Note: the PDK is modified. The flow below ran on ASAP7 with modified .lib files, in which the cells' delays, pin capacitances and power were randomly rescaled. The results are therefore not those of the original ASAP7. The other PDK files (.lef, .gds, wire RC) are unchanged.

--- src/rtl/character_draw_ctrl.sv ---
// character_draw_ctrl: per-frame sprite sequencer for the 160x120 VGA adapter.
// On start it erases the previous bounding box to the background colour, then
// scans the new box, presenting each pixel to the sprite lookup and forwarding
// the returned colour. The box is anchored at its left/bottom corner and grows
// upward; pixels off the right edge or above row 0 are not plotted.
// Optional build macro CHAR_TRANSPARENT_EN: skip background-coloured sprite
// pixels during DRAW so only the shape itself is written.
module character_draw_ctrl #(
   parameter int         SPRITE_W  = 16,
   parameter int         SPRITE_H  = 32,
   parameter int         SCREEN_W  = 160,
   parameter logic [2:0] BG_COLOUR = 3'b111
) (
   input  logic       clk,
   input  logic       resetn,
   input  logic       start,
   input  logic [7:0] new_x,
   input  logic [6:0] new_y,
   input  logic [2:0] sprite_color,
   output logic [7:0] yasu_x,
   output logic [6:0] yasu_y,
   output logic [7:0] vga_x,
   output logic [6:0] vga_y,
   output logic [2:0] vga_colour,
   output logic       plot,
   output logic       busy,
   output logic       done
);

   localparam int CXW = $clog2(SPRITE_W);
   localparam int CYW = $clog2(SPRITE_H);

   typedef enum logic [1:0] {IDLE, ERASE, DRAW, DONE} state_t;

   state_t         state, state_nxt;
   logic [CXW-1:0] cx;
   logic [CYW-1:0] cy;
   logic [7:0]     old_x;
   logic [6:0]     old_y;
   logic           old_valid;
   logic           last_px;
   logic           accept;
   logic           scan;
   logic [7:0]     base_x;
   logic [6:0]     base_y;
   logic [8:0]     sum_x;
   logic [7:0]     diff_y;
   logic           clip;

   assign last_px = (cx == CXW'(SPRITE_W - 1)) && (cy == CYW'(SPRITE_H - 1));
   assign accept  = (state == IDLE) && start;
   assign scan    = (state == ERASE) || (state == DRAW);

   // State register; reset mid-frame simply drops back to IDLE.
   always_ff @(posedge clk or negedge resetn) begin
      if (!resetn) state <= IDLE;
      else         state <= state_nxt;
   end

   // Next-state and pixel outputs. Outputs are combinational so the lookup's
   // answer for (vga_x, vga_y) lands in the same cycle it is asked for.
   always_comb begin
      state_nxt  = state;
      base_x     = (state == ERASE) ? old_x : yasu_x;
      base_y     = (state == ERASE) ? old_y : yasu_y;
      sum_x      = {1'b0, base_x} + 9'(cx);
      diff_y     = {1'b0, base_y} - 8'(cy);
      // A negative row difference means cy > base_y (row above the top).
      clip       = (sum_x >= 9'(SCREEN_W)) || diff_y[7];
      vga_x      = sum_x[7:0];
      vga_y      = diff_y[6:0];
      vga_colour = BG_COLOUR;
      plot       = scan && !clip;
      done       = 1'b0;
      case (state)
         IDLE:  if (start) state_nxt = old_valid ? ERASE : DRAW;
         ERASE: if (last_px) state_nxt = DRAW;
         DRAW: begin
            vga_colour = sprite_color;
`ifdef CHAR_TRANSPARENT_EN
            if (sprite_color == BG_COLOUR) plot = 1'b0;
`endif
            if (last_px) state_nxt = DONE;
         end
         DONE: begin
            done      = 1'b1;
            state_nxt = IDLE;
         end
         default: state_nxt = IDLE;
      endcase
   end

   // Position latches, scan counters, old-box validity and registered busy.
   always_ff @(posedge clk or negedge resetn) begin
      if (!resetn) begin
         yasu_x    <= '0;
         yasu_y    <= '0;
         old_x     <= '0;
         old_y     <= '0;
         old_valid <= 1'b0;
         cx        <= '0;
         cy        <= '0;
         busy      <= 1'b0;
      end else begin
         if (accept) begin
            old_x  <= yasu_x;
            old_y  <= yasu_y;
            yasu_x <= new_x;
            yasu_y <= new_y;
         end
         // Power-of-two box: both counters wrap to 0 on the last pixel,
         // so ERASE hands DRAW a fresh origin with no extra cycle.
         if (scan) begin
            cx <= cx + 1'b1;
            if (cx == CXW'(SPRITE_W - 1)) cy <= cy + 1'b1;
         end else begin
            cx <= '0;
            cy <= '0;
         end
         if ((state == DRAW) && last_px) old_valid <= 1'b1;
         busy <= (state_nxt != IDLE);
      end
   end

endmodule

--- config.mk ---
export PLATFORM = asap7
export DESIGN_NAME = character_draw_ctrl
export DESIGN_NICKNAME = d
export VERILOG_FILES = /design/src/rtl/character_draw_ctrl.sv
export SDC_FILE = /design/constraint.sdc
export NUM_CORES = 1
export LEC_CHECK = 0
export BC_NLDM_LIB_FILES = /design/modified/asap7sc7p5t_AO_RVT_FF_nldm_211120.lib /design/modified/asap7sc7p5t_INVBUF_RVT_FF_nldm_220122.lib /design/modified/asap7sc7p5t_OA_RVT_FF_nldm_211120.lib /design/modified/asap7sc7p5t_SIMPLE_RVT_FF_nldm_211120.lib /design/modified/asap7sc7p5t_SEQ_RVT_FF_nldm_220123.lib
export BUFFER_PORTS_ARGS = -buffer_cell BUFx2_ASAP7_75t_R
export CAP_MARGIN = 0
export CORE_ASPECT_RATIO = 1.4
export CORE_MARGIN = 1
export CORE_UTILIZATION = 52
export CORNER = BC
export CTS_BUF_LIST = BUFx4_ASAP7_75t_R BUFx8_ASAP7_75t_R
export DETAILED_ROUTE_END_ITERATION = 10
export GPL_TIMING_DRIVEN = 0
export PLACE_DENSITY = 0.87
export REMOVE_ABC_BUFFERS = 1
export SLEW_MARGIN = 10
export SYNTH_ARGS = -nofsm -noshare
export SYNTH_HDL_FRONTEND = slang
export SYNTH_SLANG_ARGS = --single-unit
--- constraint.sdc ---
# times in ps, capacitances in fF
create_clock -name clk -period 237 [get_ports clk]
set_input_delay 23.7 -clock clk [delete_from_list [all_inputs] [get_ports clk]]
set_output_delay 23.7 -clock clk [all_outputs]
set_load 0.5 [all_outputs]
--- asap7_excerpts/config.mk ---
# From asap7/config.mk (excerpt)
# A value set with ?= is a default, which the design's own settings replace.
export DONT_USE_CELLS          = *x1p*_ASAP7* *xp*_ASAP7*
export DONT_USE_CELLS          += SDF* ICG*
export IO_PLACER_H             ?= M4
export IO_PLACER_V             ?= M5
export PLACE_DENSITY ?= 0.60
export MIN_ROUTING_LAYER       ?= M2
export MIN_CLK_ROUTING_LAYER   ?= M4
export MAX_ROUTING_LAYER       ?= M7
--- asap7_excerpts/tech.lef ---
# From asap7/lef/asap7_tech_1x_201209.lef (excerpt)
LAYER M1
  TYPE ROUTING ;
  DIRECTION VERTICAL ;
  PITCH 0.036 ;
  WIDTH 0.018 ;
END M1
LAYER M2
  TYPE ROUTING ;
  DIRECTION HORIZONTAL ;
  WIDTH 0.018 ;
  PITCH 0.045 0.036 ;
END M2
LAYER M3
  TYPE ROUTING ;
  DIRECTION VERTICAL ;
  PITCH 0.036 ;
  WIDTH 0.018 ;
END M3
LAYER M4
  TYPE ROUTING ;
  DIRECTION HORIZONTAL ;
  PITCH 0.048 ;
  WIDTH 0.024 ;
END M4
LAYER M5
  TYPE ROUTING ;
  DIRECTION VERTICAL ;
  PITCH 0.048 ;
  WIDTH 0.024 ;
END M5
LAYER M6
  TYPE ROUTING ;
  DIRECTION HORIZONTAL ;
  PITCH 0.064 ;
  WIDTH 0.032 ;
END M6
LAYER M7
  TYPE ROUTING ;
  DIRECTION VERTICAL ;
  PITCH 0.064 ;
  WIDTH 0.032 ;
  TYPE ROUTING ;
  DIRECTION VERTICAL ;
END M7
# From asap7/lef/asap7sc7p5t_28_R_1x_220121a.lef (excerpt)
SITE asap7sc7p5t
  CLASS CORE ;
  SIZE 0.054 BY 0.270 ;
END asap7sc7p5t
--- asap7_excerpts/setRC.tcl ---
# From asap7/setRC.tcl (excerpt)
# Resistance in kohm and capacitance in fF, per um of wire. Final timing uses extracted values instead.
set_layer_rc -layer M2 -resistance 4.62311E-02 -capacitance 1.84542E-01
set_layer_rc -layer M3 -resistance 3.63251E-02 -capacitance 1.53955E-01
set_layer_rc -layer M4 -resistance 2.03083E-02 -capacitance 1.89434E-01
set_layer_rc -layer M5 -resistance 1.93005E-02 -capacitance 1.71593E-01
set_layer_rc -layer M6 -resistance 1.18619E-02 -capacitance 1.76146E-01
set_layer_rc -layer M7 -resistance 1.25311E-02 -capacitance 1.47030E-01
set_wire_rc -signal -resistance 3.23151E-02 -capacitance 1.73323E-01
set_wire_rc -clock -resistance 5.13971E-02 -capacitance 1.44549E-01
--- asap7_excerpts/modified/cells.lib ---
/* modified .lib (not the original values) */
/* An excerpt, not the whole library; the values are the modified ones that the flow read. It holds,
   for a selection of cell families, the type with the most instances after synthesis of run 1. It
   also covers part of the worst setup path after layout of run 1. Delay tables are given for some
   arcs of that path, cut to the rows and columns near its slews and loads. Where several tables fit
   an arc's edges, the slowest sets its delay; tables that set no delay on this path are left out.
   The other tables are samples, cut to their first index points. Units and nominal conditions, the
   same in each file, are given once. Other cells, attributes and tables are omitted. */
/* /design/modified/asap7sc7p5t_AO_RVT_FF_nldm_211120.lib (modified) */
library (asap7sc7p5t_AO_RVT_FF_nldm_211120) {
  delay_model : table_lookup;
  capacitive_load_unit (1,ff);
  leakage_power_unit : "1pW";
  time_unit : "1ps";
  voltage_unit : "1V";
  nom_voltage : 0.77;
  lu_table_template (delay_template_7x7_x1) {
    variable_1 : input_net_transition;
    variable_2 : total_output_net_capacitance;
  }
  power_lut_template (power_template_7x7_x1) {
    variable_1 : input_transition_time;
    variable_2 : total_output_net_capacitance;
  }
  cell (AO21x1_ASAP7_75t_R) {
    area : 0.08748;
    leakage_power () {
      value : 109.9;
    }
    pin (Y) {
      direction : output;
      function : "(A1 * A2) + (B)";
      internal_power () {
        related_pin : "B";
        when : "(!A1 * !A2)";
        rise_power (power_template_7x7_x1) {
          index_1 ("5, 10, 20");
          index_2 ("0.72, 1.44, 2.88");
          values ( \
            "0.109615, 0.114772, 0.119244", \
            "0.104352, 0.108596, 0.113224", \
            "0.10127, 0.105117, 0.110005" \
          );
        }
      }
    }
    pin (A1) {
      direction : input;
      capacitance : 0.930012;
    }
    pin (A2) {
      direction : input;
      capacitance : 0.951259;
    }
    pin (B) {
      direction : input;
      capacitance : 0.951694;
    }
  }
  cell (AO22x1_ASAP7_75t_R) {
    area : 0.13122;
    pin (Y) {
      direction : output;
      function : "(A1 * A2) + (B1 * B2)";
      timing () {
        related_pin : "B1";
        timing_sense : positive_unate;
        timing_type : combinational;
        when : "(!A1 * A2 * B2)";
        cell_rise (delay_template_7x7_x1) {
          index_1 ("5, 10, 20");
          index_2 ("0.72, 1.44");
          values ( \
            "9.01392, 10.5191", \
            "9.56136, 11.0637", \
            "10.5791, 12.0911" \
          );
        }
      }
    }
    pin (A1) {
      direction : input;
      capacitance : 0.622681;
    }
    pin (A2) {
      direction : input;
      capacitance : 0.67664;
    }
    pin (B1) {
      direction : input;
      capacitance : 0.659229;
    }
    pin (B2) {
      direction : input;
      capacitance : 0.699194;
    }
  }
}
/* /design/modified/asap7sc7p5t_INVBUF_RVT_FF_nldm_220122.lib (modified) */
library (asap7sc7p5t_INVBUF_RVT_FF_nldm_211120) {
  lu_table_template (delay_template_7x7_x1) {
    variable_1 : input_net_transition;
    variable_2 : total_output_net_capacitance;
  }
  cell (BUFx2_ASAP7_75t_R) {
    area : 0.0729;
    leakage_power () {
      value : 126.989;
    }
    pin (Y) {
      direction : output;
      function : "A";
    }
    pin (A) {
      direction : input;
      capacitance : 0.744384;
    }
  }
  cell (BUFx3_ASAP7_75t_R) {
    area : 0.08748;
    pin (Y) {
      direction : output;
      function : "A";
      timing () {
        related_pin : "A";
        timing_sense : positive_unate;
        timing_type : combinational;
        cell_rise (delay_template_7x7_x1) {
          index_1 ("5, 10, 20");
          index_2 ("1.44, 2.88, 5.76, 11.52");
          values ( \
            "7.88739, 9.02408, 10.9946, 14.6086", \
            "8.9269, 10.0488, 12.0118, 15.6206", \
            "10.7613, 11.8966, 13.8682, 17.4478" \
          );
        }
      }
    }
    pin (A) {
      direction : input;
      capacitance : 0.894632;
    }
  }
  cell (INVx1_ASAP7_75t_R) {
    area : 0.04374;
    leakage_power () {
      value : 51.2074;
    }
    pin (Y) {
      direction : output;
      function : "!A";
      timing () {
        related_pin : "A";
        timing_sense : negative_unate;
        timing_type : combinational;
        cell_fall (delay_template_7x7_x1) {
          index_1 ("10, 20");
          index_2 ("1.44, 2.88");
          values ( \
            "8.09544, 11.5971", \
            "10.3634, 14.6461" \
          );
        }
      }
    }
    pin (A) {
      direction : input;
      capacitance : 0.929854;
    }
  }
}
/* /design/modified/asap7sc7p5t_OA_RVT_FF_nldm_211120.lib (modified) */
library (asap7sc7p5t_OA_RVT_FF_nldm_211120) {
  lu_table_template (delay_template_7x7_x1) {
    variable_1 : input_net_transition;
    variable_2 : total_output_net_capacitance;
  }
  cell (OA21x2_ASAP7_75t_R) {
    area : 0.10206;
    leakage_power () {
      value : 120.761;
    }
    pin (Y) {
      direction : output;
      function : "(A1 * B) + (A2 * B)";
      timing () {
        related_pin : "B";
        timing_sense : positive_unate;
        timing_type : combinational;
        when : "(A1 * !A2)";
        cell_rise (delay_template_7x7_x1) {
          index_1 ("5, 10, 20");
          index_2 ("1.44, 2.88");
          values ( \
            "14.7607, 17.0821", \
            "15.5962, 17.9161", \
            "17.2278, 19.5443" \
          );
        }
      }
    }
    pin (A1) {
      direction : input;
      capacitance : 0.890434;
    }
    pin (A2) {
      direction : input;
      capacitance : 0.933826;
    }
    pin (B) {
      direction : input;
      capacitance : 0.916302;
    }
  }
}
/* /design/modified/asap7sc7p5t_SIMPLE_RVT_FF_nldm_211120.lib (modified) */
library (asap7sc7p5t_SIMPLE_RVT_FF_nldm_250407) {
  lu_table_template (delay_template_7x7) {
    variable_1 : input_net_transition;
    variable_2 : total_output_net_capacitance;
  }
  power_lut_template (power_template_7x7) {
    variable_1 : input_transition_time;
    variable_2 : total_output_net_capacitance;
  }
  cell (AND3x1_ASAP7_75t_R) {
    area : 0.08748;
    cell_leakage_power : 61.2582;
    leakage_power () {
      value : 61.2582;
    }
    pin (Y) {
      direction : output;
      function : "(A * B * C)";
      timing () {
        related_pin : "A";
        timing_sense : positive_unate;
        timing_type : combinational;
        cell_rise (delay_template_7x7) {
          index_1 ("5, 10, 20");
          index_2 ("0.72, 1.44");
          values ( \
            "13.3086, 15.4715", \
            "14.3695, 16.5205", \
            "16.4727, 18.6349" \
          );
        }
      }
    }
    pin (A) {
      direction : input;
      capacitance : 0.679455;
    }
    pin (B) {
      direction : input;
      capacitance : 0.636945;
    }
    pin (C) {
      direction : input;
      capacitance : 0.671234;
    }
  }
  cell (FAx1_ASAP7_75t_R) {
    area : 0.20412;
    cell_leakage_power : 244.322;
    leakage_power () {
      value : 244.322;
    }
    pin (CON) {
      direction : output;
      function : "(!A * !B) + (!A * !CI) + (!B * !CI)";
    }
    pin (SN) {
      direction : output;
      function : "(A * B * !CI) + (A * !B * CI) + (!A * B * CI) + (!A * !B * !CI)";
    }
    pin (A) {
      direction : input;
      capacitance : 2.22718;
    }
    pin (B) {
      direction : input;
      capacitance : 2.44376;
    }
    pin (CI) {
      direction : input;
      capacitance : 1.79991;
    }
  }
  cell (MAJx2_ASAP7_75t_R) {
    area : 0.13122;
    pin (Y) {
      direction : output;
      function : "(A * B) + (A * C) + (B * C)";
      timing () {
        related_pin : "A";
        timing_sense : positive_unate;
        timing_type : combinational;
        when : "(B * !C)";
        cell_fall (delay_template_7x7) {
          index_1 ("5, 10");
          index_2 ("1.44, 2.88");
          values ( \
            "10.5101, 11.9405", \
            "11.322, 12.7455" \
          );
        }
      }
    }
    pin (A) {
      direction : input;
      capacitance : 0.719497;
    }
    pin (B) {
      direction : input;
      capacitance : 1.36326;
    }
    pin (C) {
      direction : input;
      capacitance : 1.174;
    }
  }
  cell (NAND2x1_ASAP7_75t_R) {
    area : 0.08748;
    cell_leakage_power : 117.567;
    leakage_power () {
      value : 117.567;
    }
    pin (Y) {
      direction : output;
      function : "(!A) + (!B)";
      timing () {
        related_pin : "B";
        timing_sense : negative_unate;
        timing_type : combinational;
        cell_rise (delay_template_7x7) {
          index_1 ("5, 10");
          index_2 ("0.72, 1.44");
          values ( \
            "3.30169, 4.40541", \
            "4.13605, 5.25569" \
          );
        }
      }
      internal_power () {
        related_pin : "B";
        rise_power (power_template_7x7) {
          index_1 ("5, 10");
          index_2 ("0.72, 1.44");
          values ( \
            "0.199424, 0.218035", \
            "0.181886, 0.198033" \
          );
        }
      }
    }
    pin (A) {
      direction : input;
      capacitance : 1.55373;
    }
    pin (B) {
      direction : input;
      capacitance : 1.55599;
    }
  }
  cell (NOR2x1_ASAP7_75t_R) {
    area : 0.08748;
    cell_leakage_power : 50.0015;
    leakage_power () {
      value : 50.0015;
    }
    pin (Y) {
      direction : output;
      function : "(!A * !B)";
      timing () {
        related_pin : "B";
        timing_sense : negative_unate;
        timing_type : combinational;
        cell_fall (delay_template_7x7) {
          index_1 ("5, 10, 20, 40");
          index_2 ("0.72, 1.44, 2.88");
          values ( \
            "5.30342, 6.98094, 10.1761", \
            "6.52624, 8.34653, 11.5729", \
            "8.10547, 10.5124, 14.3615", \
            "10.2269, 13.3555, 18.4068" \
          );
        }
      }
    }
    pin (A) {
      direction : input;
      capacitance : 1.11123;
    }
    pin (B) {
      direction : input;
      capacitance : 1.12627;
    }
  }
  cell (OR3x1_ASAP7_75t_R) {
    area : 0.08748;
    cell_leakage_power : 110.666;
    leakage_power () {
      value : 110.666;
    }
    pin (Y) {
      direction : output;
      function : "(A) + (B) + (C)";
      timing () {
        related_pin : "A";
        timing_sense : positive_unate;
        timing_type : combinational;
        cell_rise (delay_template_7x7) {
          index_1 ("5, 10, 20");
          index_2 ("0.72, 1.44");
          values ( \
            "8.98698, 10.8595", \
            "10.253, 12.1279", \
            "11.9822, 13.8841" \
          );
        }
      }
    }
    pin (A) {
      direction : input;
      capacitance : 0.660232;
    }
    pin (B) {
      direction : input;
      capacitance : 0.619319;
    }
    pin (C) {
      direction : input;
      capacitance : 0.652731;
    }
  }
  cell (TIEHIx1_ASAP7_75t_R) {
    area : 0.04374;
    cell_leakage_power : 1.02917;
    leakage_power () {
      value : 1.02917;
    }
    pin (H) {
      direction : output;
      function : "1";
    }
  }
  cell (XNOR2x2_ASAP7_75t_R) {
    area : 0.16038;
    cell_leakage_power : 240.809;
    leakage_power () {
      value : 240.809;
    }
    pin (Y) {
      direction : output;
      function : "(A * B) + (!A * !B)";
      timing () {
        related_pin : "A";
        timing_sense : non_unate;
        timing_type : combinational;
        cell_rise (delay_template_7x7) {
          index_1 ("5, 10");
          index_2 ("1.44, 2.88, 5.76");
          values ( \
            "12.8559, 14.2617, 16.7856", \
            "13.5722, 14.9814, 17.5027" \
          );
        }
      }
    }
    pin (A) {
      direction : input;
      capacitance : 1.04977;
    }
    pin (B) {
      direction : input;
      capacitance : 0.98391;
    }
  }
}
/* /design/modified/asap7sc7p5t_SEQ_RVT_FF_nldm_220123.lib (modified) */
library (asap7sc7p5t_SEQ_RVT_FF_nldm_220123) {
  lu_table_template (delay_template_7x7) {
    variable_1 : input_net_transition;
    variable_2 : total_output_net_capacitance;
  }
  power_lut_template (passive_power_template_7x1) {
    variable_1 : input_transition_time;
  }
  cell (DFFASRHQNx1_ASAP7_75t_R) {
    area : 0.37908;
    leakage_power () {
      value : 244.059;
    }
    pin (QN) {
      direction : output;
      function : "IQN";
      timing () {
        related_pin : "CLK";
        timing_sense : non_unate;
        timing_type : rising_edge;
        cell_rise (delay_template_7x7) {
          index_1 ("10, 20, 40");
          index_2 ("0.72, 1.44, 2.88");
          values ( \
            "26.5367, 28.9807, 33.005", \
            "28.4051, 30.8493, 34.8734", \
            "31.124, 33.5588, 37.5839" \
          );
        }
      }
    }
    pin (CLK) {
      direction : input;
      capacitance : 0.623908;
      internal_power () {
        when : "(!D * !RESETN * !SETN * !QN)";
        rise_power (passive_power_template_7x1) {
          index_1 ("5, 10, 20");
          values ( \
            "0.183975, 0.181313, 0.178735" \
          );
        }
      }
    }
    pin (D) {
      direction : input;
      capacitance : 0.773052;
    }
    pin (RESETN) {
      direction : input;
      capacitance : 0.995607;
    }
    pin (SETN) {
      direction : input;
      capacitance : 1.44393;
    }
    ff (IQN,IQNN) {
      clear : "!SETN";
      clocked_on : "CLK";
      next_state : "!D";
      preset : "!RESETN";
    }
  }
}
The following results are with the modified .lib, not the original.
Word-level counts from Yosys, hierarchy flattened
Cells that the tools add are included.
{"block": "totals", "register_bits": 43, "input_bits": 21, "output_inout_bits": 36}
{"block": "classes", "add_sub_neg": 4, "order_cmp": 1, "n_eq_ne": 6, "n_mux": 12, "reduce_logical": 9}
{"operator": "$mux W5", "n": 2}
{"operator": "$add A8 B4 Y9", "n": 1}
{"operator": "$ge A9 B8 Y1 const B", "n": 1}
{"operator": "$mux W2", "n": 4}
{"operator": "$mux W8", "n": 1}
{"operator": "$pmux W2 S4", "n": 1}
{"operator": "$sub A7 B5 Y8", "n": 1}
{"operator": "$mux W7", "n": 1}
{"operator": "$add A5 B1 Y5 const B", "n": 1}
{"operator": "$eq A5 B5 Y1 const B", "n": 1}
{"operator": "$add A4 B1 Y4 const B", "n": 1}
{"operator": "$eq A2 B2 Y1 const B", "n": 2}
{"operator": "$eq A4 B4 Y1 const B", "n": 1}
{"operator": "$logic_and A1 B1 Y1", "n": 4}
{"operator": "$mux W4", "n": 1}
{"operator": "$mux W3", "n": 1}
{"operator": "$eq A2 B1 Y1 const B", "n": 1}
{"operator": "$logic_not A2 Y1", "n": 1}
{"operator": "$logic_or A1 B1 Y1", "n": 2}
{"operator": "$ne A2 B1 Y1 const B", "n": 1}
{"operator": "$reduce_bool A2 Y1", "n": 1}
{"operator": "$logic_not A1 Y1", "n": 1}
{"operator": "$mux W1", "n": 1}

Longest topological paths before layout
Gate-level depths: netlist of run 1.
{"block": "logic_depth", "word_depth": 7, "mapped_depth": 15, "ltp_nobuf": 13}

Worst setup path before layout of run 1
Ideal clock, no wire load.
{"block": "synth_path", "path_kind": "register -> output", "startpoint": "reg state[0]", "endpoint": "out plot", "t_arrival_ps": 228.3, "path_slack_ps": -15.0, "stages_incl_launch_ff": 16, "n_path_buf": 2, "cell_sequence": "DFFASRHQNx1 BUFx3 INVx1 BUFx2 AND2x2 NAND2x1 OA21x2 NOR2x1 FAx1 INVx1 MAJx2 MAJx2 FAx1 OA21x2 AND3x1 AO22x1"}
{"block": "synth_between", "elab_chain_cells": 7}
{"item": "start, declared", "line": "35", "rtl": "state_t state, state_nxt;"}
{"item": "start signal, assigned", "line": "57", "rtl": "else state <= state_nxt;"}
{"item": "$eq A2 B1 Y1", "line": "52, 64, 65"}
{"item": "$mux W8", "line": "64", "rtl": "base_x = (state == ERASE) ? old_x : yasu_x;"}
{"item": "$add A8 B4 Y9", "line": "66", "rtl": "sum_x = {1'b0, base_x} + 9'(cx);"}
{"item": "$ge A9 B8 Y1", "line": "69", "rtl": "clip = (sum_x >= 9'(SCREEN_W)) || diff_y[7];"}
{"item": "$logic_or A1 B1 Y1", "line": "69"}
{"item": "$logic_not A1 Y1", "line": "73", "rtl": "plot = scan && !clip;"}
{"item": "$logic_and A1 B1 Y1 *", "line": "73"}
{"item": "end, declared", "line": "25", "rtl": "output logic plot,"}
Mark *: on every way between the ends. The rest lies on a longest branch, timed or not.

Final worst setup path of run 1
Same ends and word-level chain as after synthesis.

The excerpt's cells in the synthesized netlist of run 1
{"cell": "DFFASRHQNx1", "n": 43, "total_area_um2": 16.300}
{"cell": "INVx1", "n": 30, "total_area_um2": 1.312}
{"cell": "AO21x1", "n": 29, "total_area_um2": 2.537}
{"cell": "NAND2x1", "n": 26, "total_area_um2": 2.274}
{"cell": "AND3x1", "n": 23, "total_area_um2": 2.012}
{"cell": "OA21x2", "n": 20, "total_area_um2": 2.041}
{"cell": "BUFx2", "n": 11, "total_area_um2": 0.802}
{"cell": "OR3x1", "n": 8, "total_area_um2": 0.700}
{"cell": "XNOR2x2", "n": 7, "total_area_um2": 1.123}
{"cell": "NOR2x1", "n": 5, "total_area_um2": 0.437}
{"cell": "FAx1", "n": 4, "total_area_um2": 0.816}
{"cell": "MAJx2", "n": 3, "total_area_um2": 0.394}
{"cell": "AO22x1", "n": 2, "total_area_um2": 0.262}
{"cell": "BUFx3", "n": 1, "total_area_um2": 0.087}
{"cell": "TIEHIx1", "n": 1, "total_area_um2": 0.044}
{"cell": "types not in the excerpt (15)", "n": 47, "total_area_um2": 5.365}
{"cell": "all cells", "n": 260, "total_area_um2": 36.508}

Slew, load and delay along the final worst setup path of run 1
With extracted wires. A load is pins plus wire; the timer also models wire resistance, so a delay can differ from the table's value at that load.
{"block": "layout_launch", "path_kind": "register -> output", "launch_clk_at_ps": 29.4}
{"cell": "DFFASRHQNx1", "pins": "CLK->QN", "edges": "rise->rise", "input_wire_delay_ps": 0.0, "in_slew_ps": 14.7, "load_fF": 1.92, "arc_delay_ps": 31.1}
{"cell": "BUFx3", "pins": "A->Y", "edges": "rise->rise", "input_wire_delay_ps": 0.1, "in_slew_ps": 15.0, "load_fF": 4.64, "arc_delay_ps": 11.5}
{"cell": "INVx4", "pins": "A->Y", "edges": "rise->fall", "input_wire_delay_ps": 1.6, "in_slew_ps": 10.5, "load_fF": 3.71, "arc_delay_ps": 6.4}
{"cell": "AND2x4", "pins": "B->Y", "edges": "fall->fall", "input_wire_delay_ps": 0.4, "in_slew_ps": 7.9, "load_fF": 4.40, "arc_delay_ps": 12.8}
{"cell": "NAND2x1", "pins": "B->Y", "edges": "fall->rise", "input_wire_delay_ps": 0.2, "in_slew_ps": 7.8, "load_fF": 1.11, "arc_delay_ps": 4.3}
{"cell": "OA21x2", "pins": "B->Y", "edges": "rise->rise", "input_wire_delay_ps": 0.1, "in_slew_ps": 7.6, "load_fF": 2.31, "arc_delay_ps": 16.5}
{"cell": "NOR2x1", "pins": "B->Y", "edges": "rise->fall", "input_wire_delay_ps": 0.1, "in_slew_ps": 10.5, "load_fF": 2.26, "arc_delay_ps": 10.2}
{"cell": "FAx1", "pins": "A->CON", "edges": "fall->rise", "input_wire_delay_ps": 0.1, "in_slew_ps": 18.7, "load_fF": 1.02, "arc_delay_ps": 10.7}
{"cell": "INVx1", "pins": "A->Y", "edges": "rise->fall", "input_wire_delay_ps": 0.1, "in_slew_ps": 15.9, "load_fF": 2.45, "arc_delay_ps": 12.0}
{"cell": "MAJx2", "pins": "C->Y", "edges": "fall->fall", "input_wire_delay_ps": 0.3, "in_slew_ps": 16.4, "load_fF": 0.81, "arc_delay_ps": 11.9}
{"cell": "MAJx2", "pins": "A->Y", "edges": "fall->fall", "input_wire_delay_ps": 0.1, "in_slew_ps": 4.1, "load_fF": 2.44, "arc_delay_ps": 11.3}
{"cell": "FAx1", "pins": "A->CON", "edges": "fall->rise", "input_wire_delay_ps": 0.2, "in_slew_ps": 6.6, "load_fF": 2.97, "arc_delay_ps": 14.6}
{"cell": "OA21x2", "pins": "A1->Y", "edges": "rise->rise", "input_wire_delay_ps": 0.3, "in_slew_ps": 27.2, "load_fF": 1.85, "arc_delay_ps": 20.2}
{"cell": "AND3x1", "pins": "A->Y", "edges": "rise->rise", "input_wire_delay_ps": 0.3, "in_slew_ps": 9.6, "load_fF": 0.77, "arc_delay_ps": 14.4}
{"cell": "AO22x1", "pins": "B1->Y", "edges": "rise->rise", "input_wire_delay_ps": 0.1, "in_slew_ps": 7.9, "load_fF": 1.07, "arc_delay_ps": 10.0}
{"cell": "BUFx3", "pins": "A->Y", "edges": "rise->rise", "input_wire_delay_ps": 0.1, "in_slew_ps": 6.6, "load_fF": 0.65, "arc_delay_ps": 7.6}
{"block": "layout_capture", "t_arrival_ps": 239.1, "t_required_ps": 213.3, "path_slack_ps": -25.8}

The following results are with the modified .lib, not the original.
==> metrics, run 1 <==
min Tclk post-route=263 ps; # Max-Cap Violations=0; first-pass GRT wire length=1220 um; fin worst setup slack=-25.8 ps; Overall Global Routing Usage=a little under a tenth; # IOs=57; Crit Path Max Fanout=4; Via-to-Cell Ratio=about 6.3; HPWL Detailed=498 um; Min-Delay Path Class=in -> reg; # setup viols final=7; multi-input combinational cell area=between 15 and 20 um^2; M3 routed WL=~410 um; Die Wd=9.08 um; die area=about 110 um^2; worst path required time=213 ps; core area=68.2 um^2; post-synthesis sequential area ratio=44.6%; H-tree Lvls=2; vias in the first global route=2720; # DRC=0; crit path buf inv count=4; register area=~16 um^2; slew margin rel.=approximately 44%; largest net degree at the start of global routing=44; worst-skew pair later-pin latency=roughly 30 ps; DR WL M4=slightly above 80 um; Cell Rows=36; hold_buf cts=0; Filler cells=about 370; Root Driver=BUFx4; Worst EP arrival=~240 ps; startpoint types=flip-flop; Final Skew=a little over 2 ps; nets@finish=402; CP max stage cell=DFFASRHQNx1; DR vias=2815; 1st-pass router iterations=5; YS warnings=1; worst slack, placed=-90.6 ps; crit share post-route=111%; Final Hold Violating Endpoints=0; Post-DRT Antenna Nets=0; Post-Synthesis Cells=260; max-slew violations=0; Synth Area per Inst=around 0.14 um^2; GPL Wtd Cong=0.516; routed length on M2=228 um; outcome=complete, but fails checks; FF+latch count, synth=43; share of layout cells above drive strength 1=approximately 43%; clock sink count=43; Hold WS=approximately 10 ps; worst slew pin tran=between 150 and 200 ps; grt ovf=0; RSZ-0062 raised after global routing=yes; TritonCTS buffer count=5; synth-to-layout area growth=28.7%; starting density of the core=53.5%; CTS tree=done; Netlist cell types=30; failing checks=setup timing; Antenna Cells=0; Peak Freq=3.80 GHz; CP top delay family=adder cells; DR WL/cell=1.69 um; WS Path Type=reg -> out; leakage=around 0.035 uW; Worst path max stage delay=slightly above 30 ps; CP Cell Sequence=BUFx3, INVx4, AND2x4, NAND2x1, OA21x2, NOR2x1, FAx1, INVx1, MAJx2, MAJx2, FAx1, OA21x2, AND3x1, AO22x1, BUFx3; power per standard cell area=17300 nW/um^2; PortBufs=between 50 and 60; Clock Path Buffers=2; Worst VDD drop=between 4 and 5 mV; DRT iter0 DRCs=between 40 and 50; DRT Wirelength=about 760 um; Netlist Area Pre-Place=roughly 37 um^2; Worst-path clk slew=16 ps; crit end category=primary output; die height=around 12 um
Yosys cell counts (all sizes together):
| library cell | number | area share (%) |
|---|---|---|
| OAI21 | 2 | 0.64 |
| OA21 | 20 | 5.6 |
| AOI211 | 1 | 0.48 |
| NOR2 | 6 | 1.6 |
| MAJ | 3 | 1.1 |
| AO22 | 2 | 0.72 |
| AND4 | 3 | 0.84 |
| OR3 | 11 | 2.8 |
| DFFASRHQN | 43 | 45 |
| BUF | 12 | 2.4 |
| FA | 4 | 2.2 |
| OR2 | 6 | 1.7 |
| AO31 | 1 | 0.64 |
| AO21 | 29 | 6.9 |
| OR4 | 1 | 0.32 |
| NAND2 | 26 | 6.2 |
| AND2 | 17 | 4.1 |
| OA211 | 3 | 0.96 |
| AND3 | 23 | 5.5 |
| OR5 | 1 | 0.32 |
| AO221 | 2 | 0.80 |
| XOR2 | 6 | 2.6 |
| TIEHI | 1 | 0.12 |
| XNOR2 | 7 | 3.1 |
| INV | 30 | 3.6 |
state kept, by name, summed over array words and instances (netlist names):
name,flops
cx,4
yasu_y,7
yasu_x,8
old_y,7
old_valid,1
state,2
cy,5
old_x,8
busy,1
layout by cell type (no fill, tap or decap), drive strengths merged, types with 6 or more instances in the layout:
master     netlist  layout
TIEHI            1      43
INV             30      33
OR2              6       6
OR3             11      11
AND2            17      17
NOR2             6       6
XNOR2            7       7
OA21            20      20
XOR2             6       6
BUF             12      85
AND3            23      23
AO21            29      29
DFFASRHQN       43      43
NAND2           26      26
through the flow:
step / setup TNS (ps) / std cells / instance area [um^2] / total power (uW) / utilization (%)
floorplan: -1172 / 290 / 37.5 / 526 / -
global placement: -2628 / 418 / 43.6 / 632 / 64.0
detailed placement: -1001 / 418 / 43.7 / 637 / 64.0
CTS: -152 / 447 / 46.6 / 805 / 68.2
global route: -192 / 450 / 47.0 / 846 / 68.9
finish: -144 / 450 / 47.0 / 811 / 68.9
final cells by class:
type	count	area share, %
clock buffers	6	1.30
clock inverters	2	0.310
inverters	30	2.92
multi-input cells	174	38.6
flip-flops and latches	43	34.7
well taps	72	4.47
tie cells	43	4.00
repair buffers	79	13.6
repair inverters	1	0.124
report_power, final:
group,internal [uW],switching [uW]
clock,44.2,109
sequential,162,74.8
combinational,223,198
total,429,382
worst paths after layout:
kind | from | end | slack [ps] | depth (start not counted)
max | state[0] | plot | -26 | 15
min reg2reg | old_x[5] | old_x[5] | 35 | 2
max reg2reg | state[0] | yasu_y[5] | 14 | 8
min | new_x[4] | yasu_x[4] | 10 | 3
max in group asynchronous | resetn | yasu_y[2] | 194 | 1
min in group asynchronous | resetn | old_y[4] | 15 | 1
metal layers:
metal,share of wire (%),up-vias,track usage [%]
M1,-,1038,-
M2,30,1532,17.5
M3,54,204,20.5
M4,11,41,2.76
M5,4.9,0,3.48
M6,0,0,0
M7,0,-,0
what timing repair did:
action	4_1_cts	5_1_grt
resized for setup	12	4
cloned	1	0
setup buffers	20	5
setup endpoints to repair	45	9
pin swaps	13	19
cells by family after synthesis:
kind of cell | Yosys count | share of synthesized area, %
buffers and inverters | 42 | 6.03
xor gates and xnor gates | 13 | 5.71
other | 1 | 0.120
AOI/OAI and AO/OA | 60 | 16.8
adders and majority gates | 7 | 3.31
DFF | 43 | 44.6
and+or+nand+nor | 94 | 23.4
worst register-to-register path, delay by kind of cell (launching register included):
kind,cells,stage delay [ps]
and+or+nand+nor,2,129
buffers and inverters,5,48
DFF,1,31
AOI/OAI and AO/OA,1,12
Power figures use the tool's default switching activity.
==> run 2: changes to the inputs <==
Settings changed: CORE_UTILIZATION 52 to 45, PLACE_DENSITY 0.87 to 0.78.
The following results are with the modified .lib, not the original.
==> run 2 against run 1 <==
  * The flow still finishes with violations (setup timing)
  * Highest routed layer unchanged
  * Die area rose by 12%
  * Setup slack improved by 5.4 ps
  * Sequential power barely moved
  * Register-to-register slack improved by 16 ps
  * Core utilization fell by 10 points
  * Power rose by 0.41%
  * Cell area fell by 0.62%
  * Clock-buffer cell count did not move
  * Critical path depth fell by 1
  * Hold slack got worse by 0.19 ps
  * Clock skew rose by 0.37 ps
==> metrics, run 2 (synthesis gave the netlist of run 1 again) <==
part of the power in combinational logic=approximately 52%; Via-to-Cell Ratio=5.99; grt ovf=0; routed length on M2=241 um; startpoint types=flip-flop; largest net degree at the start of global routing=44; M3 routed WL=just over 400 um; failing checks=setup timing; Final Util=between 50% and 60%; synth-to-layout area growth=27.9%; DRT Wirelength=between 700 and 800 um; biggest regs=old_x x8, yasu_x x8; Filler cells=438; worst slew pin tran=roughly 120 ps; R2R setup slack=approximately 30 ps; DR WL M4=around 66 um; # Max-Cap Violations=0; CP Cell Sequence=INVx4, AND2x4, NAND2x1, OA21x2, NOR2x1, FAx1, INVx1, MAJx2, MAJx2, FAx1, OA21x2, AND3x1, AO22x1, BUFx3; Clock Power Share=approximately 18%; Peak Freq=3.88 GHz; max-slew violations=0; nets@finish=396; Worst VDD drop=4.53 mV; Internal Pwr Total=about 440 uW; PortBufs=56; # DRC=0; DR WL/cell=1.68 um; # setup viols final=7; Final Hold Violating Endpoints=0; most common cell after layout, fill and taps aside=BUFx2; share of layout cells above drive strength 1=between 40% and 50%; clock sink count=43; starting density of the core=a little under half; Post-DRT Antenna Nets=0; Die Wd=slightly below 10 um; Worst-path clk slew=approximately 15 ps; CP max stage cell=DFFASRHQNx1; DRT iter0 DRCs=50; crit end category=primary output; most frequent cells in the layout=BUFx2, DFFASRHQNx1, TIEHIx1, INVx1, AO21x1; Setup TNS=-122 ps; 1st-pass router iterations=2; Crit Path Max Fanout=4; leakage=about 0.034 uW; GPL Wtd Cong=between 0.5 and 0.6; fin worst setup slack=-20.5 ps; sw power=about 380 uW; Worst path max stage delay=about 39 ps; die height=12.7 um; Sw Share=between 40% and 50%; Cell Rows=39; core area=~80 um^2; Clock Path Buffers=2; power per standard cell area=around 17000 nW/um^2; Root Driver=BUFx4; # IOs=between 50 and 60; H-tree Lvls=2; Final Skew=roughly 2.4 ps; vias in the first global route=between 2000 and 3000; Overall Global Routing Usage=just under 8%; slew margin rel.=62.1%; sequential share of power=29.1%; Min-Delay Path Class=in -> reg; die area=roughly 120 um^2; crit share post-route=109%; TritonCTS buffer count=5; first-pass GRT wire length=roughly 1200 um; Worst EP arrival=234 ps; min Tclk post-route=approximately 260 ps; RSZ-0062 raised after global routing=yes; WS Path Type=reg -> out; DR vias=2691; worst-skew pair later-pin latency=30 ps; outcome=complete, but fails checks; HPWL Detailed=495 um; CTS tree=done; Antenna Cells=0; worst path required time=about 210 ps
## run 2: cell count changes in the layout (fill, tap and decap cells not counted), sizes merged
cell  previous run  this run
BUF             85        79
INV             33        32
## run 2: power by group through the flow
stage                     combinational, uW  sequential (uW)  clock (uW)
after detailed placement                400              238           0
after global placement                  396              237           0
after CTS                               427              236         152
after floorplan                         295              231           0
final                                   427              237         150
after global routing                    450              240         159
## run 2: what timing repair did
action / 4_1_cts / 5_1_grt
hold buffers: 0 / 0
gates resized for setup: 15 / 6
gates cloned: 1 / 0
endpoints found under the setup margin: 45 / 9
setup buffers: 18 / 1
pin swaps: 19 / 8
## run 2: metrics by stage
step	total power (uW)	setup slack [ps]	std cells	hold slack [ps]	instance area [um^2]
floorplan	526	-53.0	290	12.0	37.5
global placement	633	-95.7	424	34.8	43.8
detailed placement	639	-91.3	424	34.8	43.8
CTS	815	-26.3	449	10.5	46.6
global route	849	-29.0	449	9.67	46.7
finish	814	-20.5	449	9.92	46.7
## run 2: worst paths after layout
kind                              to  cells past startpoint  startpoint
min in group asynchronous   old_x[0]                      1      resetn
setup reg to reg           yasu_y[5]                      8    state[0]
hold reg to reg             old_y[1]                      2    old_y[1]
hold / removal             yasu_y[1]                      3    new_y[1]
setup / recovery                plot                     14    state[0]
max in group asynchronous  yasu_x[5]                      1      resetn
## run 2: layer usage
layer / vias to the layer above / track usage, % / share of wire, %
M7: - / 0 / 0
M5: 0 / 3.34 / 4.9
M3: 137 / 17.1 / 54
M2: 1490 / 15.9 / 32
M6: 0 / 0 / 0
M4: 39 / 1.97 / 8.7
M1: 1025 / - / -
## run 2: worst max-delay path: cells and delay by family, from the launching register on
family	cells	cell delay (ps)
AO/OA/AOI/OAI	3	45
adder cells (fa/ha/maj)	4	45
buffers and inverters	3	29
flip-flops	1	39
AND/OR/NAND/NOR	4	43
## run 2: layout make-up
class                   count  area, um^2  area share, %
flip-flops and latches     43        16.3           34.9
tie cells                  43        1.88           4.03
repair buffers             73        5.88           12.6
multi-input cells         174        18.2           38.9
clock inverters             1      0.0583          0.125
well taps                  78        2.27           4.87
repair inverters            1      0.0583          0.125
clock buffers               6       0.685           1.47
inverters                  30        1.39           2.97
==> run 3: changes to the inputs <==
Settings changed: ABC_AREA set to 1.
The following results are with the modified .lib, not the original.
==> run 3 against run 2 <==
  * The run still ends with setup timing unresolved
  * Clock-buffer cell count down 1
  * Via count down 3.2%
  * Power down 65%
  * Die area up 4.5%
  * Register-to-register slack better by 26 ps
  * Critical path type unchanged
  * Largest cell class unchanged
==> metrics, run 3 <==
outcome=complete, but fails checks; failing checks=setup timing; DR vias=approximately 2600; # IOs=57; Overall Global Routing Usage=under 10%; Post-DRT Antenna Nets=0; # setup viols final=1; most frequent cells in the layout=BUFx2, AO21x1, NOR2x1, DFFASRHQNx1, TIEHIx1; area share of the largest cell type after synthesis=between 40% and 50%; Clock Path Buffers=2; Post-Synthesis Cells=280; Synth Area per Inst=~0.14 um^2; Sw Share=a little over two fifths; part of the power in combinational logic=a little under 8%; first-pass GRT wire length=roughly 1200 um; CTS tree=done; crit end category=primary output; post-synthesis sequential area ratio=between 40 and 50%; Post-Layout Cell Count=480; Internal Pwr Total=around 160 uW; synth top area cells=DFFASRHQNx1, AO21x1, NOR2x1; Inst Count DP=449; worst-skew pair later-pin latency=about 30 ps; Final Skew=~2.4 ps; share of layout cells above drive strength 1=35.8%; grt ovf=0; Filler cells=between 400 and 500; Worst VDD drop=around 2.2 mV; synth-to-layout area growth=27.0%; Final Util=58.3%; Antenna Cells=0; DRT Wirelength=between 600 and 700 um; GPL Wtd Cong=between 0.5 and 0.6; DR WL/cell=1.44 um; HPWL Detailed=499 um; Worst-path clk slew=roughly 15 ps; Final Hold Violating Endpoints=0; # DRC=0; die area=127 um^2; largest net degree at the start of global routing=44; Via-to-Cell Ratio=~5.4; Clock Power Share=about half; nets@finish=roughly 420; Setup TNS=-2.37 ps; most common cell after layout, fill and taps aside=BUFx2; vias in the first global route=2729; YS warnings=1; dominant cell type by area after synthesis=DFFASRHQNx1; Netlist Area Pre-Place=roughly 39 um^2; slew margin rel.=62.5%; TritonCTS buffer count=5; worst slew pin tran=120 ps; max-slew violations=0; crit share post-route=101%; Cell Rows=40; routed length on M2=220 um; startpoint types=flip-flop; M3 routed WL=392 um; die height=around 13 um; biggest regs=old_x x8, yasu_x x8; clock sink count=43; Synth top cells by count=AO21x1, DFFASRHQNx1, NOR2x1; DRT iter0 DRCs=34; most numerous cell in the Yosys netlist=AO21x1; Min-Delay Path Class=in -> reg; H-tree Lvls=2; Root Driver=BUFx4; RSZ-0062 raised after global routing=yes; PortBufs=56; Crit Path Max Fanout=6; 1st-pass router iterations=3; power per standard cell area=5870 nW/um^2; Worst EP arrival=216 ps; top_reg_cell synth=DFFASRHQNx1; FF+latch count, synth=43; sequential share of power=about two fifths; starting density of the core=between 40 and 50%; # Max-Cap Violations=0; sw power=between 100 and 150 uW; DR WL M4=54 um; Die Wd=roughly 10 um; worst path required time=approximately 210 ps; fin worst setup slack=-2.37 ps; Netlist cell types=29; leakage=~0.044 uW; WS Path Type=reg -> out; min Tclk post-route=approximately 240 ps; FFs w/ async S/R, synth=100%; Peak Freq=4.18 GHz; core area=about 84 um^2
## run 3: cell types whose count changed after synthesis, moves of 8 or more
cell     previous run  this run
AOI21x1             0         9
NOR2x1              5        43
NAND3x1             0        10
AO21x1             29        46
AND3x1             23         3
OA21x2             20         6
OR3x1               8         0
## run 3: timing repair
item | 4_1_cts | 5_1_grt
pin swaps | 8 | 6
hold buffers | 0 | 8
gates cloned | 1 | 0
hold endpoints to repair | 0 | 8
setup buffers | 13 | 2
gates resized for setup | 3 | 6
setup endpoints to repair | 13 | 5
## run 3: critical path: stages (launching register included)
cell and delay [ps]:
DFFASRHQNx1 29, BUFx3 12, INVx6 6, NAND2x2 8, BUFx6f 10, INVx5 5, AO21x2 11, FAx1 10
INVx1 11, MAJx2 12, MAJx2 11, FAx1 13, NOR2x1 16, AOI21x1 9, NAND2x1 5, AOI21x1 5
BUFx3 8
## run 3: metal layers
layer	vias up	part of all wire, %	GRT usage, %
M6	0	0	0
M3	116	57	16.9
M2	1399	32	12.7
M1	1056	-	-
M5	0	3.8	2.06
M7	-	0	0
M4	34	7.8	2.62
## run 3: through the flow
step	total power (uW)	cell area (um^2)	worst slack, ps	hold slack, ps
2_1_floorplan	131	39.4	-30.4	12.0
3_3_place_gp	143	45.9	-49.9	27.5
3_5_place_dp	144	46.2	-34.8	28.3
4_1_cts	288	48.1	0.948	0.121
5_1_grt	299	48.9	-11.3	0.226
6_report	287	48.9	-2.37	0.489
## run 3: logic make-up after synthesis
group | count (synthesis) | share of synthesized area, %
other | 1 | 0.114
DFF | 43 | 42.3
adders and majority gates | 6 | 2.80
xor gates and xnor gates | 14 | 5.87
buffers and inverters | 53 | 7.80
and+or+nand+nor | 97 | 24.8
AOI/OAI and AO/OA | 66 | 16.3
## run 3: worst paths after layout
check,from,endpoint,slack [ps],cells past startpoint
setup reg to reg,state[1],old_y[5],56,5
hold / removal,new_y[5],yasu_y[5],0.5,2
setup / recovery,state[0],plot,-2,16
min in group asynchronous,resetn,yasu_y[5],17,1
max in group asynchronous,resetn,old_x[3],197,1
hold reg to reg,old_valid,old_valid,28,1
## run 3: power by group through the flow
stage | registers [uW] | clock network (uW) | logic [uW]
5_1_grt | 120 | 154 | 24.4
3_5_place_dp | 123 | 0 | 20.2
2_1_floorplan | 123 | 0 | 7.81
3_3_place_gp | 123 | 0 | 20.0
6_report | 120 | 144 | 22.7
4_1_cts | 120 | 148 | 20.2
## run 3: final cells by class
type / instances / area (um^2) / share of cell area, %
multi-input cells: 184 / 19.3 / 39.4
flip-flops and latches: 43 / 16.3 / 33.3
repair buffers: 79 / 6.31 / 12.9
well taps: 80 / 2.33 / 4.77
inverters: 43 / 2.13 / 4.35
tie cells: 43 / 1.88 / 3.84
clock buffers: 5 / 0.510 / 1.04
clock inverters: 3 / 0.175 / 0.358
